--- config.mk ---
export PLATFORM = asap7
export DESIGN_NAME = countdown_time_setter
export DESIGN_NICKNAME = d
export VERILOG_FILES = /design/src/rtl/countdown_pkg.sv /design/src/rtl/button_debouncer.sv /design/src/rtl/countdown_time_setter.sv
export SDC_FILE = /design/constraint.sdc
export NUM_CORES = 1
export LEC_CHECK = 0
export ABC_AREA = 1
export BUFFER_PORTS_ARGS = -buffer_cell BUFx2_ASAP7_75t_R
export CAP_MARGIN = 10
export CORE_MARGIN = 0.5
export CORE_UTILIZATION = 40
export CORNER = BC
export CTS_CLUSTER_SIZE = 20
export DETAILED_ROUTE_END_ITERATION = 10
export SETUP_SLACK_MARGIN = 30.0
export SYNTH_ARGS = -nofsm -noshare
export SYNTH_HDL_FRONTEND = slang
export SYNTH_SLANG_ARGS = --single-unit
--- constraint.sdc ---
# times in ps, capacitances in fF
create_clock -name clk -period 322 [get_ports clk]
set_input_delay 32.2 -clock clk [delete_from_list [all_inputs] [get_ports clk]]
set_output_delay 32.2 -clock clk [all_outputs]
set_load 1 [all_outputs]
--- src/rtl/countdown_pkg.sv ---
// Shared types and constants for the countdown front-end and countdown stage.
// Holds the setter state encoding, the step-size table and the saturating step helper.
package countdown_pkg;

  localparam int TIME_W = 16;

  typedef enum logic [1:0] {
    EDIT    = 2'd0,
    LAUNCH  = 2'd1,
    RUNNING = 2'd2
  } setter_state_e;

  localparam logic [TIME_W-1:0] STEP_LUT [4] = '{16'd1, 16'd10, 16'd100, 16'd1000};

  // One step up or down, clamped to [0, max_t]; the sum is taken one bit wider so it cannot wrap.
  function automatic logic [TIME_W-1:0] sat_step(
    input logic [TIME_W-1:0] cur,
    input logic [TIME_W-1:0] step,
    input logic              up,
    input logic [TIME_W-1:0] max_t
  );
    logic [TIME_W:0] sum;
    sum = {1'b0, cur} + {1'b0, step};
    if (up) begin
      return (sum > {1'b0, max_t}) ? max_t : sum[TIME_W-1:0];
    end
    return (cur < step) ? '0 : (cur - step);
  endfunction

endpackage

--- src/rtl/button_debouncer.sv ---
// Two-flop synchroniser followed by a stability counter; the debounced level only
// follows the raw button once it has read the same value for DEBOUNCE_CYCLES samples.
module button_debouncer #(
  parameter int DEBOUNCE_CYCLES = 1_000_000
) (
  input  logic clk,
  input  logic rst_n,
  input  logic btn_raw,
  output logic btn_level,
  output logic btn_rise
);

  localparam int CNT_W = (DEBOUNCE_CYCLES < 2) ? 1 : $clog2(DEBOUNCE_CYCLES + 1);

  logic             sync1_q;
  logic             sync2_q;
  logic             level_q;
  logic             level_d;
  logic             rise_q;
  logic             rise_d;
  logic [CNT_W-1:0] cnt_q;
  logic [CNT_W-1:0] cnt_d;

  // Any sample that agrees with the current level restarts the stability count.
  always_comb begin
    cnt_d   = '0;
    level_d = level_q;
    rise_d  = 1'b0;
    if (sync2_q != level_q) begin
      if (cnt_q == CNT_W'(DEBOUNCE_CYCLES - 1)) begin
        level_d = sync2_q;
        rise_d  = sync2_q;
      end else begin
        cnt_d = cnt_q + 1'b1;
      end
    end
  end

  always_ff @(posedge clk or negedge rst_n) begin
    if (!rst_n) begin
      sync1_q <= 1'b0;
      sync2_q <= 1'b0;
      level_q <= 1'b0;
      rise_q  <= 1'b0;
      cnt_q   <= '0;
    end else begin
      sync1_q <= btn_raw;
      sync2_q <= sync1_q;
      level_q <= level_d;
      rise_q  <= rise_d;
      cnt_q   <= cnt_d;
    end
  end

  assign btn_level = level_q;
  assign btn_rise  = rise_q;

endmodule

--- src/rtl/countdown_time_setter.sv ---
// Operator front-end for the countdown: edits a saturating preset with up/down buttons
// (with auto-repeat), then fires a one-cycle start and locks editing until stop returns.
module countdown_time_setter
  import countdown_pkg::*;
#(
  parameter int DEBOUNCE_CYCLES = 1_000_000,
  parameter int REPEAT_DELAY    = 50_000_000,
  parameter int REPEAT_PERIOD   = 10_000_000,
  parameter int MAX_TIME        = 9999,
  parameter int DEFAULT_TIME    = 60
) (
  input  logic              clk,
  input  logic              rst_n,
  input  logic              btn_up,
  input  logic              btn_down,
  input  logic              btn_confirm,
  input  logic [1:0]        step_sel,
  input  logic              stop,
  output logic [TIME_W-1:0] time_out,
  output logic              start,
  output logic              busy
);

  localparam int RPT_W = $clog2(REPEAT_DELAY + 1);
  localparam logic [RPT_W-1:0] RPT_FIRE   = RPT_W'(REPEAT_DELAY);
  localparam logic [RPT_W-1:0] RPT_RELOAD = RPT_W'(REPEAT_DELAY - REPEAT_PERIOD + 1);

  // Bit order: 0 = up, 1 = down, 2 = confirm.
  logic [2:0] btn_raw;
  logic [2:0] btn_lvl;
  logic [2:0] btn_rise;

  assign btn_raw = {btn_confirm, btn_down, btn_up};

  for (genvar gi = 0; gi < 3; gi++) begin : g_btn
    button_debouncer #(
      .DEBOUNCE_CYCLES(DEBOUNCE_CYCLES)
    ) u_debounce (
      .clk      (clk),
      .rst_n    (rst_n),
      .btn_raw  (btn_raw[gi]),
      .btn_level(btn_lvl[gi]),
      .btn_rise (btn_rise[gi])
    );
  end

  setter_state_e     state_q;
  logic [TIME_W-1:0] time_q;
  logic [TIME_W-1:0] time_d;
  logic              start_q;
  logic              busy_q;
  logic [RPT_W-1:0]  rpt_cnt_q;
  logic [RPT_W-1:0]  rpt_cnt_d;

  logic in_edit;
  logic up_held;
  logic dn_held;
  logic single_held;
  logic press_evt;
  logic rpt_fire;
  logic step_evt;
  logic conf_evt;

  assign in_edit     = (state_q == EDIT);
  assign up_held     = btn_lvl[0] & ~btn_lvl[1];
  assign dn_held     = btn_lvl[1] & ~btn_lvl[0];
  assign single_held = up_held | dn_held;
  assign press_evt   = (btn_rise[0] & up_held) | (btn_rise[1] & dn_held);
  assign rpt_fire    = (rpt_cnt_q == RPT_FIRE);
  assign step_evt    = in_edit & single_held & (press_evt | rpt_fire);
  assign conf_evt    = in_edit & btn_rise[2] & btn_lvl[2] & ~step_evt & (time_q != '0);

  // The repeat counter only starts on a fresh press seen in EDIT, so a button still held
  // from before a countdown cannot auto-repeat once editing resumes.
  always_comb begin
    rpt_cnt_d = '0;
    if (in_edit && single_held) begin
      if (rpt_fire) begin
        rpt_cnt_d = RPT_RELOAD;
      end else if (press_evt || (rpt_cnt_q != '0)) begin
        rpt_cnt_d = rpt_cnt_q + 1'b1;
      end
    end
  end

  always_comb begin
    time_d = time_q;
    if (step_evt) begin
      time_d = sat_step(time_q, STEP_LUT[step_sel], up_held, TIME_W'(MAX_TIME));
    end
  end

  always_ff @(posedge clk or negedge rst_n) begin
    if (!rst_n) begin
      state_q   <= EDIT;
      time_q    <= TIME_W'(DEFAULT_TIME);
      start_q   <= 1'b0;
      busy_q    <= 1'b0;
      rpt_cnt_q <= '0;
    end else begin
      rpt_cnt_q <= rpt_cnt_d;
      case (state_q)
        EDIT: begin
          time_q <= time_d;
          if (conf_evt) begin
            state_q <= LAUNCH;
            start_q <= 1'b1;
            busy_q  <= 1'b1;
          end
        end
        LAUNCH: begin
          state_q <= RUNNING;
          start_q <= 1'b0;
        end
        RUNNING: begin
          if (stop) begin
            state_q <= EDIT;
            busy_q  <= 1'b0;
          end
        end
        default: begin
          state_q <= EDIT;
          start_q <= 1'b0;
          busy_q  <= 1'b0;
        end
      endcase
    end
  end

  assign time_out = time_q;
  assign start    = start_q;
  assign busy     = busy_q;

endmodule
==> results by group <==
GRT
  – Global-route wire length before repair: 3.15 mm
  – M3 Track Usage GR: 15.1%
  – Total GRT Usage: ~8.0%
  – GR peak layer: M2
  – Largest net degree at the start of global routing: 45
  – Remaining Overflow, GRT: 0
  – Grt M2 use: between 20% and 30%
  – Grt M4 use: 1.87%
  – Vias in the first global route: roughly 6.6k

Floorplan
  – Initial core utilization: roughly two fifths
  – Width of the die: between 15 and 20 um
  – Placeable Area: between 200 and 300 um2
  – Die ar.: 302 um2
  – Io pins: 26
  – Chip height: between 15 and 20 um
  – Rows: 60

Yosys
  – Synth area leaders: DFFASRHQNx1 42%, NOR2x1 7.4%, NAND2x1 6.5%
  – Yosys warns: 1
  – Syn Area/Cell: approximately 0.13 um2
  – Most frequent cell after synthesis: INVx1
  – Top post-synthesis cells by count: 138 x INVx1, 118 x DFFASRHQNx1, 91 x NOR2x1
  – Post-synth top area cell: DFFASRHQNx1
  – Count of cell types in the netlist: 36
  – Yosys top cell area share: between 40% and 50%
  – Post-Syn Instances: 809
  – Seq/Total Area, Yosys: between 40% and 50%
  – Top FF cell, synth: DFFASRHQNx1
  – Yosys reg bits: between 100 and 150
  – Async S/R FF share, synth: 100%
  – Synthesized area: about 110 um2

Timing
  – FMAX: around 3500 MHz
  – Final Cycle Share: ~90%
  – Worst Tran Pin Value: around 98 ps
  – Unrepaired setup endpoints after global routing: yes
  – Rel. slew slack: 69.4%
  – Min Tclk post-route: approximately 280 ps
  – Hold Vio Cnt, Final: 0
  – Worst hold slack: approximately 2.6 ps
  – Skew final: between 4 and 5 ps
  – Count of final setup violators: 0
  – Fin Setup TNS: 0 ps
  – Final Max Slew Viols: 0

Clock network
  – Clock network latency to the later pin of the worst-skew pair: 62 ps
  – CTS clock-pin slew for the worst setup and hold paths: 11 ps
  – Sink Count: roughly 120
  – CTS HTree Levels: 4
  – CTS buffer count: 17
  – Root Buffer: BUFx4
  – Max Buffers Root-to-Sink: 2
  – TritonCTS clock tree: done

Worst setup path
  – Kind of critical path: flip-flop to flip-flop
  – Req. time, crit path: about 370 ps
  – Endpoint type of the worst setup path: flip-flop
  – CP max stage delay: between 50 and 60 ps
  – Worst setup SP type: flip-flop
  – Critical-path top delay cell: DFFASRHQNx1
  – Worst Path Arrival: 327 ps
  – Top fanout value on the critical path: 5
  – Critical path's most frequent cell: OAI21x1
  – Worst path cell trace: INVx1 -> NAND3x1 -> OAI21x1 -> NAND2x2 -> OAI21x1 -> AOI21x1 -> NAND2x1 -> AOI21x1 -> OAI21x1 -> BUFx3 -> OAI21x1

Final layout
  – Fillers: about 1.4k
  – # diodes: 0
  – Design Area, Final: between 100 and 150 um2
  – Fin nets: between 1k and 1.5k
  – Area grow syn2layout: 16.4%
  – Share of cells above drive strength 1: approximately 20%

Job
  – Max Cap Viol: 0

Placement
  – HPWL after detailed placement: approximately 1.4 mm
  – Area after DPL: between 100 and 150 um2
  – Gpl congestion: between 0.5 and 0.6
  – I/O Buffers: 25

Drt
  – WL per Instance: 1.67 um
  – Iteration-0 DRC Markers: 165
  – Via count: approximately 7.2k
  – Vias per cell: between 6 and 7
  – Antenna-violating nets left: 0
  – WL final: roughly 1.9 mm
  – DRC violations left: 0
  – DR pass1 iterations: 4

Pwr
  – Leakage: around 63 nW
  – Pwr dens: between 9000 and 10,000 nW/um2
  – Peak supply drop: about 3.9 mV

Run status
  – Outcome: finished, final reports clean

Min path
  – Worst hold path type: primary input to asynchronous set/reset pin
==> stage by stage <==
stage | setup WS, ps | instances | util [%] | power, mW
after global routing | 29.9 | 1125 | 47.3 | 1.23
after detailed placement | 24.7 | 1075 | 44.7 | 0.552
after floorplan | 43.3 | 926 | - | 0.516
after global placement | 28.9 | 1075 | 44.7 | 0.553
after CTS | 35.2 | 1120 | 47.0 | 1.20
final | 39.9 | 1125 | 47.3 | 1.19
==> path summary, 6_finish.rpt <==
check | cells after the start | from | to | slack [ps]
worst max-delay path | 11 | time_out[1]$_DFFE_PN0P_ | time_out[5]$_DFFE_PN1P_ | 40
worst min register to register | 1 | g_btn[2].u_debounce.sync1_q$_DFF_PN0_ | g_btn[2].u_debounce.sync2_q$_DFF_PN0_ | 32
worst min-delay path | 3 | rst_n | g_btn[1].u_debounce.btn_rise$_DFF_PN0_ | 3
min in group clk | 4 | stop | state_q[1]$_DFFE_PN0P_ | 4
worst max register to register | 11 | time_out[1]$_DFFE_PN0P_ | time_out[5]$_DFFE_PN1P_ | 40
max in group asynchronous | 4 | rst_n | g_btn[0].u_debounce.cnt_q[17]$_DFF_PN0_ | 263
==> final cells by class <==
| class | instances | area, um2 | share of cell area [%] |
|---|---|---|---|
| Sequential cell | 118 | 44.7 | 35.8 |
| Timing Repair Buffer | 56 | 4.48 | 3.58 |
| Tie cell | 118 | 5.16 | 4.13 |
| Tap cell | 120 | 3.50 | 2.80 |
| Multi-Input combinational cell | 534 | 55.2 | 44.2 |
| Clock buffer | 23 | 4.43 | 3.55 |
| Inverter | 147 | 6.62 | 5.30 |
| Clock inverter | 9 | 0.773 | 0.619 |
==> flip-flops by register name (all words and copies together) (netlist names) <==
signal and count:
busy 1, g_btn.u_debounce.sync2_q 3, state_q 2, rpt_cnt_q 26
g_btn.u_debounce.btn_rise 3, start 1, time_out 16, g_btn.u_debounce.btn_level 3
g_btn.u_debounce.sync1_q 3, g_btn.u_debounce.cnt_q 60
==> timing repair <==
item | 4_1_cts | 5_1_grt
endpoints found under the hold margin | 38 | 0
gates resized for setup | 0 | 4
hold buffers | 13 | 0
setup buffers | 0 | 5
setup endpoints to repair | 0 | 15
==> per-layer routing <==
layer / vias to the layer above / routed length, um
M4: 29 / 116
M3: 239 / 914
M6: 0 / 0
M5: 0 / 24
M1: 2884 / -
M7: - / 0
M2: 4062 / 823
==> power by group <==
| part | switching [mW] | internal (mW) | leakage [nW] | total (mW) |
|---|---|---|---|---|
| Sequential | 0.0134 | 0.356 | 12.3 | 0.369 |
| Clock | 0.245 | 0.396 | 4.73 | 0.641 |
| Combinational | 0.113 | 0.0666 | 46.4 | 0.179 |
| Total | 0.371 | 0.819 | 63.4 | 1.19 |
==> cells in the final DEF (no fill, tap or decap), types with 13 or more instances in the layout <==
master and n:
NAND2x1 80, DFFASRHQNx1 118, NAND3x1 17, OR4x1 13
BUFx3 17, OAI21x1 30, NOR2x1 91, INVx1 137
BUFx2 38, AOI21x1 50, BUFx10 16, AND3x1 73
AND4x1 18, XOR2x2 24, OA21x2 34, TIEHIx1 118
AND2x2 28, AO21x1 36
==> critical path, delay by kind of cell (launching register included) <==
family | cells | cell delay (ps)
AO/OA/AOI/OAI | 6 | 105
AND/OR/NAND/NOR | 3 | 49
buffers and inverters | 2 | 47
flip-flops | 1 | 57
==> cells by family after synthesis <==
logic type,count (synthesis),share of synthesized area [%]
and+or+nand+nor,345,30.8
AOI/OAI and AO/OA,159,16.0
buffers and inverters,156,6.94
DFF,118,41.7
xor gates and xnor gates,26,3.90
adders and majority gates,4,0.625
other,1,0.0407
(Power assumes the default switching activity.)
